===== src/rtl/switch_debouncer.sv =====
// ---------------------------------------------------------------------------
// switch_debouncer
//
// Conditions the board slide switches before they reach the switch-to-LED
// logic. Each channel is synchronised into the clk_100mhz domain, then
// filtered so that a new level is only accepted once it has been stable for
// DEBOUNCE_CYCLES consecutive clock edges. Accepted changes are reported
// with single-cycle rise/fall strobes.
//
// Parameters
//   WIDTH            number of independent switch channels
//   SYNC_STAGES      synchroniser flops per channel (>= 2)
//   DEBOUNCE_CYCLES  consecutive stable edges needed to accept a change (>= 2)
//
// Ports
//   clk_100mhz  in   1      system clock
//   rst_n       in   1      asynchronous active-low reset
//   sw_raw      in   WIDTH  raw, asynchronous, bouncing switch levels
//   sw_db       out  WIDTH  debounced level per channel
//   sw_rise     out  WIDTH  one-cycle strobe when sw_db[i] goes 0->1
//   sw_fall     out  WIDTH  one-cycle strobe when sw_db[i] goes 1->0
//   any_change  out  1      OR of all strobes, same cycle as the strobes
// ---------------------------------------------------------------------------
module switch_debouncer #(
  parameter int WIDTH           = 5,
  parameter int SYNC_STAGES     = 2,
  parameter int DEBOUNCE_CYCLES = 1000000
) (
  input  logic             clk_100mhz,
  input  logic             rst_n,
  input  logic [WIDTH-1:0] sw_raw,
  output logic [WIDTH-1:0] sw_db,
  output logic [WIDTH-1:0] sw_rise,
  output logic [WIDTH-1:0] sw_fall,
  output logic             any_change
);

  localparam int CNT_W = (DEBOUNCE_CYCLES > 2) ? $clog2(DEBOUNCE_CYCLES) : 1;
  localparam logic [CNT_W-1:0] CNT_LAST = CNT_W'(DEBOUNCE_CYCLES - 1);

  // Counter advance that holds at the acceptance value, so the counter can
  // never wrap even if the acceptance branch were bypassed.
  function automatic logic [CNT_W-1:0] cnt_sat_inc(input logic [CNT_W-1:0] c);
    return (c == CNT_LAST) ? CNT_LAST : c + CNT_W'(1);
  endfunction

  logic [WIDTH-1:0]            sync_p [SYNC_STAGES];
  logic [WIDTH-1:0]            sync_q;
  logic [WIDTH-1:0][CNT_W-1:0] cnt_p1;
  logic [WIDTH-1:0][CNT_W-1:0] cnt_nxt;
  logic [WIDTH-1:0]            db_nxt;
  logic [WIDTH-1:0]            rise_nxt;
  logic [WIDTH-1:0]            fall_nxt;

  // Stage 0: synchroniser chain; the only logic that samples sw_raw.
  always_ff @(posedge clk_100mhz or negedge rst_n) begin
    if (!rst_n) begin
      for (int s = 0; s < SYNC_STAGES; s++) sync_p[s] <= '0;
    end else begin
      sync_p[0] <= sw_raw;
      for (int s = 1; s < SYNC_STAGES; s++) sync_p[s] <= sync_p[s-1];
    end
  end

  assign sync_q = sync_p[SYNC_STAGES-1];

  // Stage 1: per-channel stability counters and acceptance decision.
  always_comb begin
    cnt_nxt  = '0;
    db_nxt   = sw_db;
    rise_nxt = '0;
    fall_nxt = '0;
    for (int i = 0; i < WIDTH; i++) begin
      if (sync_q[i] == sw_db[i]) begin
        // Input agrees with the accepted level: any partial run was a glitch.
        cnt_nxt[i] = '0;
      end else if (cnt_p1[i] == CNT_LAST) begin
        db_nxt[i]   = sync_q[i];
        cnt_nxt[i]  = '0;
        rise_nxt[i] = sync_q[i];
        fall_nxt[i] = ~sync_q[i];
      end else begin
        cnt_nxt[i] = cnt_sat_inc(cnt_p1[i]);
      end
    end
  end

  // Stage 2: registered level, strobes and the combined change flag.
  always_ff @(posedge clk_100mhz or negedge rst_n) begin
    if (!rst_n) begin
      cnt_p1     <= '0;
      sw_db      <= '0;
      sw_rise    <= '0;
      sw_fall    <= '0;
      any_change <= 1'b0;
    end else begin
      cnt_p1     <= cnt_nxt;
      sw_db      <= db_nxt;
      sw_rise    <= rise_nxt;
      sw_fall    <= fall_nxt;
      any_change <= |(rise_nxt | fall_nxt);
    end
  end

endmodule

===== config.mk =====
export PLATFORM = ihp-sg13g2
export DESIGN_NAME = switch_debouncer
export DESIGN_NICKNAME = d
export VERILOG_FILES = /design/src/rtl/switch_debouncer.sv
export SDC_FILE = /design/constraint.sdc
export NUM_CORES = 1
export LEC_CHECK = 0
export BUFFER_PORTS_ARGS = -buffer_cell sg13g2_buf_2
export CAP_MARGIN = 15
export CELL_PAD_IN_SITES_DETAIL_PLACEMENT = 0
export CELL_PAD_IN_SITES_GLOBAL_PLACEMENT = 2
export CORE_ASPECT_RATIO = 0.9
export CORE_MARGIN = 20
export CORE_UTILIZATION = 35
export CTS_CLUSTER_DIAMETER = 120
export DETAILED_ROUTE_END_ITERATION = 12
export PLACE_DENSITY = 0.75
export SLEW_MARGIN = 40
export SYNTH_ARGS = -nofsm -noshare
export SYNTH_HDL_FRONTEND = slang
export SYNTH_SLANG_ARGS = --single-unit

===== constraint.sdc =====
create_clock -name clk_100mhz -period 1.1 [get_ports clk_100mhz]
set_input_delay 0.22 -clock clk_100mhz [delete_from_list [all_inputs] [get_ports clk_100mhz]]
set_output_delay 0.22 -clock clk_100mhz [all_outputs]
set_load 0.03 [all_outputs]

==> results of run 1 <==
## stage by stage
stage | util | instance area [um2] | setup TNS [ns] | worst slack, ns | total power (W)
after global placement | 0.405 | 11800 | -0.308 | -0.0390 | 0.00656
after global routing | 0.486 | 14100 | -3.86 | -0.131 | 0.0129
after CTS | 0.470 | 13700 | -0.583 | -0.0699 | 0.0126
final | 0.486 | 14100 | -0.421 | -0.0599 | 0.0126
after detailed placement | 0.405 | 11800 | -1.13 | -0.0786 | 0.00657
after floorplan | - | 10600 | -0.187 | -0.0544 | 0.00642
## what timing repair did
| item | CTS | global route |
|---|---|---|
| endpoints found under the setup margin | 48 | 74 |
| resized for setup | 32 | 56 |
| hold endpoints to repair | 5 | 0 |
| pin swaps | 27 | 38 |
| setup buffers | 13 | 26 |
| hold buffers | 5 | 0 |
## how the worst min path moves through the flow
stage,start,end,slack [ns]
2_1_floorplan,sync_p[5]$_DFF_PN0_,sync_q[0]$_DFF_PN0_,0.18
4_1_cts,rst_n,cnt_p1[66]$_DFF_PN0_,0.16
5_1_grt,rst_n,cnt_p1[66]$_DFF_PN0_,0.15
3_3_place_gp,sync_p[7]$_DFF_PN0_,sync_q[2]$_DFF_PN0_,0.19
6_report,rst_n,cnt_p1[66]$_DFF_PN0_,0.17
3_5_place_dp,sync_p[7]$_DFF_PN0_,sync_q[2]$_DFF_PN0_,0.19
## cells in the final DEF, fill, tap and decap left out, types with 22 or more instances in the layout
cell             instances
sg13g2_buf_1           129
sg13g2_buf_2            50
sg13g2_buf_8            44
sg13g2_dfrbpq_1        112
sg13g2_inv_1            38
sg13g2_nand2_1          22
sg13g2_nand3_1          32
sg13g2_nand4_1          25
sg13g2_nor2_1           93
sg13g2_xnor2_1          51
sg13g2_xor2_1           46
## power by group
part	switching (W)	internal (W)	total, W
combinational	0.000152	0.0000944	0.000247
clock	0.00169	0.00433	0.00602
sequential	0.0000224	0.00627	0.00630
## cells in the mapped netlist
library cell	count	area, um2
sg13g2_dfrbpq_1	126	6170
sg13g2_nor2_1	104	755
sg13g2_xnor2_1	51	740
sg13g2_xor2_1	46	668
sg13g2_inv_1	36	196
sg13g2_nand2_1	33	240
sg13g2_nand3_1	32	290
sg13g2_nand4_1	25	272
sg13g2_buf_1	20	145
sg13g2_nor3_1	20	181
sg13g2_nor4_1	16	174
sg13g2_o21ai_1	9	81.6
sg13g2_and4_1	7	102
sg13g2_nand2b_1	6	54.4
sg13g2_and2_1	5	45.4
sg13g2_and3_1	5	63.5
sg13g2_nor4_2	4	87.1
sg13g2_or2_1	4	36.3
sg13g2_a21oi_1	3	27.2
sg13g2_buf_2	3	27.2
sg13g2_nor2b_1	3	27.2
sg13g2_nor3_2	3	49.0
sg13g2_or3_1	3	38.1
sg13g2_buf_4	2	29.0
sg13g2_nor2_2	2	21.8
sg13g2_or4_1	2	29.0
sg13g2_a21o_1	1	12.7
sg13g2_buf_8	1	23.6
sg13g2_nand3b_1	1	12.7
## sequential cells by signal (all words and copies together), names as in the netlist
name	cells
any_change	1
sw_db	5
sw_rise	5
cnt_p1	100
sync_p	5
sync_q	5
sw_fall	5
## area by class of cell
cell class,count,share of cell area
inverters,36,0.0139
flip-flops and latches,126,0.439
clock buffers,51,0.108
clock inverters,2,0.000772
repair buffers,202,0.131
multi-input cells,385,0.307
## logic make-up (layout without fill, tap and decap cells)
family,count (synthesis),count (layout),synth area share
buffers and inverters,62,291,0.0397
xor gates and xnor gates,97,97,0.133
AOI/OAI and AO/OA,13,13,0.0115
DFF,126,126,0.582
and+or+nand+nor,275,275,0.234
## routing by layer
metal	routed length (um)	vias to the layer above	track usage
Metal5	0	-	0
Metal4	246	0	0.000290
Metal3	7240	47	0.0811
Metal2	10600	1980	0.139
Metal1	-	2460	-
==> out/summary.txt, run 1 <==
====================================================================================
NumNets Final                                                                    807
Ports                                                                             23
Core box area                                                              29000 um2
Average wire per standard cell                                               22.6 um
Fraction of final layout cells with drive strength greater than 1              0.243
Maximum single-stage delay on the critical path                              0.23 ns
Iteration-0 DRC count of the detailed router                                     167
Syn_nets                                                                         580
Placer's final routability congestion estimate                                 0.473
Fin. max-slew vios                                                                 0
Area of the multi-input gates                                               4340 um2
Initial antenna violation count                                                    0
Number of port buffers                                                            22
CTS tree                                                                       built
Max Cap Violations                                                                 0
Areal power density over the cells                                        890 nW/um2
FF+latch count, synth                                                            126
Well-tap cell count                                                                0
Number of detailed-routing iterations run before antenna repair                    4
Max-fanout violation count                                                         1
Violations in the final reports                                         max-fanout violations, negative setup slack
Antenna diode count                                                                0
Area of the mapped netlist                                                 10600 um2
Initial core utilization                                                       0.365
Total CTS buffers                                                                 49
Flip-flop and latch area                                                    6200 um2
Overall die width                                                             223 um
Post-Synthesis Cells                                                             573
Avg Inst Size Synth                                                         18.5 um2
Wire length of the first global-routing pass                                28900 um
Static Leak                                                                  1030 nW
Register-to-register setup slack                                            -0.06 ns
Number of cells in the finished layout apart from fillers                        802
Launching element type of the critical path                                flip-flop
Setup violators final                                                             19
Fraction of the cycle the final worst path needs                                1.05
HPWL after detailed placement                                               12400 um
CP endpoint kind                                                           flip-flop
Chip Height                                                                   205 um
Growth of design area from synthesis to finish                                 33.1%
R2r endpoint                                                            cnt_p1[16]$_DFF_PN0_
Number of warning messages in the yosys log                                        1
CP bufs+invs                                                                       2
Clock network latency to the later pin of the worst-skew pair                0.37 ns
Clk sink count                                                                   126
Pin count of the biggest net entering global routing                              17
Register area share after synthesis                                            0.582
Average via count per standard cell                                             5.59
Max-slew headroom                                                              0.899
Cell count of the worst reg-to-reg path                                            7
Residual DRC                                                                       0
Cells along the critical path                                           nand4_1, nor4_2, buf_2, buf_2, nand2_2, xor2_1, nor2_1
Depth of the critical timing path with buffers and inverters included              7
Total Wirelength                                                            18100 um
Largest voltage drop on the vdd net                                        0.00784 V
Clock Skew                                                                0.00442 ns
Area enclosed by the die boundary                                          45800 um2
Termination of the worst setup path                                     cnt_p1[16]$_DFF_PN0_
Critical path's slowest cell                                            sg13g2_nor4_2
Clock Path Buffers                                                                 3
RSZ-0062 raised after global routing                                            true
Actual slew at the worst max-slew pin                                       0.252 ns
Number of unique standard cell types used by synthesis                            29
H-tree Lvls                                                                        5
Dpl cells                                                                        707
Status                                                                  complete, but fails checks
Final Hold Viols                                                                   0
Time the final worst path needs with I/O delays and setup                    1.16 ns
Min setup slack post-route                                                -0.0599 ns
Path category of the worst min-delay check                                  in2async
Data arrival time of the worst path                                          1.40 ns
Clock-pin slew on the worst setup and hold paths                             0.02 ns
Most frequent cell on the critical path                                 sg13g2_buf_2
Fill cell instance count of the final layout                                    1643
Clock root buffer                                                       sg13g2_buf_8
Post-DRT Antenna Nets                                                              0
Worst Path Required                                                          1.34 ns
Startpoint of the most critical register-to-register path               cnt_p1[3]$_DFF_PN0_
CP Launch Point                                                         cnt_p1[3]$_DFF_PN0_
Total global routing overflow                                                      0
Total vias in the final route                                                   4487
Type of the worst setup path                                                 reg2reg
Top Family by Delay on Critical Path                                    simple AND/OR/NAND/NOR gates
Std cell rows                                                                     42
Hold_ws                                                                     0.165 ns
FMAX                                                                         862 MHz
Vias in the first global route                                                  4722
Maximum fanout count along the critical path                                       5
GR Util All Layers                                                            0.0534
====================================================================================
No activity file was read; power rests on OpenSTA's default activity.
==> run 2: changes to the inputs <==
- CORE_MARGIN: 20 -> not set
==> run 2 against run 1 <==
The run still ends with max-fanout violations, negative setup slack unresolved. First-iteration DRC count grew 9.6%. Fmax decreased by 1.4%. Clock skew is 0.014 ns higher. Final cell count is 0.12% lower. Non-clock buffer count is 4 lower. Register-to-register slack got worse by 0.02 ns. Total power rose by 0.46%. Via count fell by 0.78%. Worst hold slack worse by 0.051 ns. Largest cell class unchanged.
==> out/summary.txt, run 2 (synthesis results as in run 1) <==
================================================================================
GRT Metal2 Usage                                                           0.137
Growth of design area from synthesis to finish                             32.8%
TNS Setup                                                              -0.524 ns
Largest voltage drop on the vdd net                                     0.0107 V
Total CTS buffers                                                             49
Register bank with the most flops                                         cnt_p1
Area enclosed by the die boundary                                      43700 um2
Worst setup slack after placement                                      -0.109 ns
Placer's final routability congestion estimate                             0.455
Commonest cells after routing, fill and taps aside                  121 x sg13g2_buf_1, 108 x sg13g2_dfrbpq_1, 88 x sg13g2_nor2_1
Clock Path Buffers                                                             3
Final Hold Viols                                                               0
Well-tap cell count                                                            0
Fraction of final layout cells with drive strength greater than 1          0.257
Static Leak                                                              1070 nW
GR Util All Layers                                                        0.0551
Number of port buffers                                                        22
Number of detailed-routing iterations run before antenna repair                4
Total global routing overflow                                                  0
Total power draw                                                        0.0126 W
Clk sink count                                                               126
Clock network latency to the later pin of the worst-skew pair            0.38 ns
Max Cap Violations                                                             0
Areal power density over the cells                                    897 nW/um2
Average via count per standard cell                                         5.56
Metal4 demand-to-capacity share in global routing                              0
Std cell rows                                                                 43
HPWL after detailed placement                                           12400 um
Core box area                                                          29700 um2
Number of flip-flops in the largest register                                 100
Launching element type of the critical path                            flip-flop
Overall die width                                                         218 um
Min setup slack post-route                                            -0.0765 ns
Residual DRC                                                                   0
Peak-usage layer in the global routing report                             Metal2
Fill cell instance count of the final layout                                1725
Clock root buffer                                                   sg13g2_buf_8
Average wire per standard cell                                           22.0 um
Clock Skew                                                             0.0189 ns
H-tree Lvls                                                                    5
Antenna diode count                                                            0
Setup violators final                                                         22
Fin. max-slew vios                                                             0
Maximum fanout count along the critical path                                   2
Actual slew at the worst max-slew pin                                   0.293 ns
Leading cell type in the layout, fill and taps excluded             sg13g2_buf_1
Wire length of the first global-routing pass                            28400 um
Post-DRT Antenna Nets                                                          0
Ports                                                                         23
Status                                                              complete, but fails checks
Data arrival time of the worst path                                      1.44 ns
Pin count of the biggest net entering global routing                          17
Total Wirelength                                                        17600 um
Iteration-0 DRC count of the detailed router                                 183
Type of the worst setup path                                             reg2reg
NumNets Final                                                                803
Vias in the first global route                                              4766
CTS tree                                                                   built
Chip Height                                                               200 um
Max-fanout violation count                                                     1
Max-slew headroom                                                          0.883
CP endpoint kind                                                       flip-flop
Metal3 track demand over resource                                         0.0887
Time the final worst path needs with I/O delays and setup                1.18 ns
RSZ-0062 raised after global routing                                        true
Fraction of the cycle the final worst path needs                            1.07
Initial antenna violation count                                                0
Worst Path Required                                                      1.36 ns
Violations in the final reports                                     max-fanout violations, negative setup slack
Initial core utilization                                                   0.357
Path category of the worst min-delay check                              in2async
Total vias in the final route                                               4452
FMAX                                                                     850 MHz
Clock-pin slew on the worst setup and hold paths                         0.02 ns
================================================================================
-- run 2: changes by cell type in the layout (fill, tap and decap cells not counted), moves of 2 or more --
cell / previous run / this run
sg13g2_buf_2: 50 / 59
sg13g2_buf_1: 129 / 121
sg13g2_nor2_1: 93 / 88
sg13g2_nor2_2: 13 / 18
sg13g2_dfrbpq_1: 112 / 108
sg13g2_dfrbpq_2: 14 / 18
sg13g2_nor3_1: 5 / 8
sg13g2_nor3_2: 18 / 15
sg13g2_buf_8: 44 / 42
sg13g2_nand2_1: 22 / 24
sg13g2_nand2_2: 11 / 9
-- run 2: worst paths after layout --
path                                 startpoint                    to  slack, ns  cells past startpoint
max in group asynchronous                 rst_n  cnt_p1[55]$_DFF_PN0_       0.59                      3
max                        cnt_p1[43]$_DFF_PN0_  any_change$_DFF_PN0_      -0.08                      9
max reg2reg                cnt_p1[43]$_DFF_PN0_  any_change$_DFF_PN0_      -0.08                      9
min                                       rst_n   cnt_p1[0]$_DFF_PN0_       0.11                      1
min reg2reg                 sync_p[6]$_DFF_PN0_   sync_q[1]$_DFF_PN0_       0.19                      0
min in group clk_100mhz     sync_p[6]$_DFF_PN0_   sync_q[1]$_DFF_PN0_       0.19                      0
-- run 2: routing by layer --
metal,wire length [um],share of wire
Metal5,0,0
Metal4,170,0.0097
Metal3,7390,0.42
Metal2,10000,0.57
-- run 2: power breakdown --
part / switching, W / internal [W] / total [W]
Clock: 0.00171 / 0.00436 / 0.00607
Sequential: 0.0000211 / 0.00627 / 0.00629
Combinational: 0.000155 / 0.000102 / 0.000258
-- run 2: what timing repair did --
action	CTS	global route
hold endpoints to repair	5	0
setup endpoints to repair	48	80
resized for setup	14	79
pin swaps	26	57
setup buffers	9	26
hold buffers	5	0
gates cloned	0	0
-- run 2: area by class of cell --
class,instances,area [um2],area share
clock buffers,54,1540,0.109
multi-input cells,385,4320,0.307
repair buffers,198,1800,0.128
flip-flops and latches,126,6210,0.441
clock inverters,2,10.9,0.000773
inverters,36,196,0.0139
-- run 2: metrics by stage --
| stage | util | hold slack, ns | instances | instance area (um2) |
|---|---|---|---|---|
| finish | 0.473 | 0.115 | 801 | 14100 |
| global route | 0.473 | 0.0806 | 801 | 14100 |
| CTS | 0.454 | 0.134 | 776 | 13500 |
| detailed placement | 0.395 | 0.187 | 706 | 11700 |
| global placement | 0.395 | 0.185 | 706 | 11700 |
| floorplan | - | 0.184 | 573 | 10600 |
-- run 2: worst max-delay path, stage by stage (launching register included) --
cell	delay, ns
sg13g2_dfrbpq_1	0.18
sg13g2_nand4_1	0.11
sg13g2_buf_2	0.11
sg13g2_buf_2	0.08
sg13g2_nor3_2	0.08
sg13g2_buf_1	0.09
sg13g2_nand4_1	0.16
sg13g2_buf_4	0.12
sg13g2_o21ai_1	0.04
sg13g2_or4_1	0.09
==> run 3: changes to the inputs <==
- CTS_BUF_LIST: not set -> sg13g2_buf_4 sg13g2_buf_8 sg13g2_buf_16
==> run 3 against run 2 <==
The run still ends with max-fanout violations, negative setup slack unresolved. Fmax about the same. Final area barely moved. Sequential share of layout area barely moved. Setup slack better by 0.00053 ns. Sequential power about the same. Register-to-register slack hardly changed. Final cell count did not move. Clock-buffer cell count shrank 5. Sequential cell count stayed put. Critical path type unchanged.
==> out/summary.txt, run 3 (synthesis results as in run 1) <==
================================================================================
Status                                                              complete, but fails checks
Violations in the final reports                                     max-fanout violations, negative setup slack
CP endpoint kind                                                       flip-flop
CTS tree                                                                   built
Min setup slack post-route                                            -0.0759 ns
Max Cap Violations                                                             0
Chip Height                                                               200 um
Commonest cells after routing, fill and taps aside                  116 x sg13g2_buf_1, 108 x sg13g2_dfrbpq_1, 88 x sg13g2_nor2_1
Cells along the critical path                                       nand4_1, buf_2, buf_2, nor3_2, buf_1, nand4_1, buf_4, o21ai_1, or4_1
Vias in the first global route                                              4764
Metal2 Routed Length                                                     9980 um
Cell area after placement                                              11700 um2
Total length of routed Metal4 wires                                       214 um
Critical path's slowest cell                                        sg13g2_dfrbpq_1
Clock network latency to the later pin of the worst-skew pair            0.38 ns
Fraction of final layout cells with drive strength greater than 1          0.257
FMAX                                                                     850 MHz
Actual slew at the worst max-slew pin                                   0.293 ns
Largest voltage drop on the vdd net                                     0.0106 V
Well-tap cell count                                                            0
Total CTS buffers                                                             49
Average wire per standard cell                                           22.0 um
NumNets Final                                                                803
Type of the worst setup path                                             reg2reg
Routed length on Metal3                                                  7390 um
Total Wirelength                                                        17600 um
Path category of the worst min-delay check                              in2async
HPWL after detailed placement                                           12400 um
Dpl cells                                                                    706
Fin. max-slew vios                                                             0
Number of detailed-routing iterations run before antenna repair                4
GR Util All Layers                                                        0.0551
Maximum single-stage delay on the critical path                          0.18 ns
Number of flip-flops in the largest register                                 100
Initial antenna violation count                                                0
Register bank with the most flops                                         cnt_p1
Clock-pin slew on the worst setup and hold paths                         0.02 ns
RSZ-0062 raised after global routing                                        true
Clock Skew                                                             0.0206 ns
TNS Setup                                                              -0.531 ns
Clk sink count                                                               126
Fraction of the cycle the final worst path needs                            1.07
Total vias in the final route                                               4455
Time the final worst path needs with I/O delays and setup                1.18 ns
Final std cell area, no fill                                           14100 um2
Overall die width                                                         218 um
H-tree Lvls                                                                    5
Initial core utilization                                                   0.357
Number of cells in the finished layout apart from fillers                    801
Std cell rows                                                                 43
Static Leak                                                              1070 nW
Placer's final routability congestion estimate                             0.455
Ports                                                                         23
Growth of design area from synthesis to finish                             32.7%
Wire length of the first global-routing pass                            28400 um
Average via count per standard cell                                         5.56
Clock Path Buffers                                                             3
Worst setup slack after placement                                      -0.109 ns
Pin count of the biggest net entering global routing                          17
Number of port buffers                                                        22
Launching element type of the critical path                            flip-flop
Max-slew headroom                                                          0.883
Final Hold Viols                                                               0
Max-fanout violation count                                                     1
Residual DRC                                                                   0
Clock root buffer                                                   sg13g2_buf_8
Setup violators final                                                         22
Total global routing overflow                                                  0
Areal power density over the cells                                    895 nW/um2
Post-DRT Antenna Nets                                                          0
Antenna diode count                                                            0
Iteration-0 DRC count of the detailed router                                 174
Leading cell type in the layout, fill and taps excluded             sg13g2_buf_1
Maximum fanout count along the critical path                                   2
Utilization of the core after routing                                      0.473
Area enclosed by the die boundary                                      43700 um2
Worst Path Required                                                      1.36 ns
Core box area                                                          29700 um2
Data arrival time of the worst path                                      1.44 ns
================================================================================
run 3: cell types whose count changed in the layout (fill, tap and decap cells not counted):
cell | before | now
sg13g2_buf_1 | 121 | 116
sg13g2_inv_1 | 38 | 43
run 3: what timing repair did:
action | in CTS | in global routing
setup endpoints to repair | 48 | 80
pin swaps | 26 | 57
hold buffers | 5 | 0
hold endpoints to repair | 5 | 0
gates resized for setup | 14 | 79
setup buffers | 9 | 26
run 3: final cells by class:
type	instances	area, um2
Fill cell	1725	15700
Timing Repair Buffer	198	1800
Sequential cell	126	6210
Clock inverter	7	38.1
Clock buffer	49	1500
Inverter	36	196
Multi-Input combinational cell	385	4320
run 3: worst max-delay path: cells and delay by family (launching register included):
| family | cells | cell delay [ns] |
|---|---|---|
| compound gates | 1 | 0.04 |
| buf+inv | 4 | 0.40 |
| flops | 1 | 0.18 |
| simple gates | 4 | 0.44 |
run 3: final timing paths:
check | slack [ns] | to | startpoint | cells past startpoint
worst min register to register | 0.19 | sync_q[1]$_DFF_PN0_ | sync_p[6]$_DFF_PN0_ | 0
worst max-delay path | -0.08 | any_change$_DFF_PN0_ | cnt_p1[43]$_DFF_PN0_ | 9
max in group asynchronous | 0.59 | cnt_p1[55]$_DFF_PN0_ | rst_n | 3
worst max register to register | -0.08 | any_change$_DFF_PN0_ | cnt_p1[43]$_DFF_PN0_ | 9
worst min-delay path | 0.12 | cnt_p1[0]$_DFF_PN0_ | rst_n | 1
min in group clk_100mhz | 0.19 | sync_q[1]$_DFF_PN0_ | sync_p[6]$_DFF_PN0_ | 0
run 3: per-layer routing:
metal / GRT usage / share of wire
Metal2: 0.137 / 0.57
Metal3: 0.0887 / 0.42
Metal4: 0 / 0.012
Metal5: 0 / 0
run 3: report_power, final:
group          switching (W)  internal, W
clock                0.00171      0.00432
combinational       0.000155     0.000102
sequential         0.0000211      0.00627
total                0.00189       0.0107
run 3: through the flow:
step	hold slack, ns	total power, W
after floorplan	0.184	0.00642
after global placement	0.185	0.00656
after detailed placement	0.187	0.00657
after CTS	0.134	0.0126
after global routing	0.0806	0.0130
final	0.115	0.0126
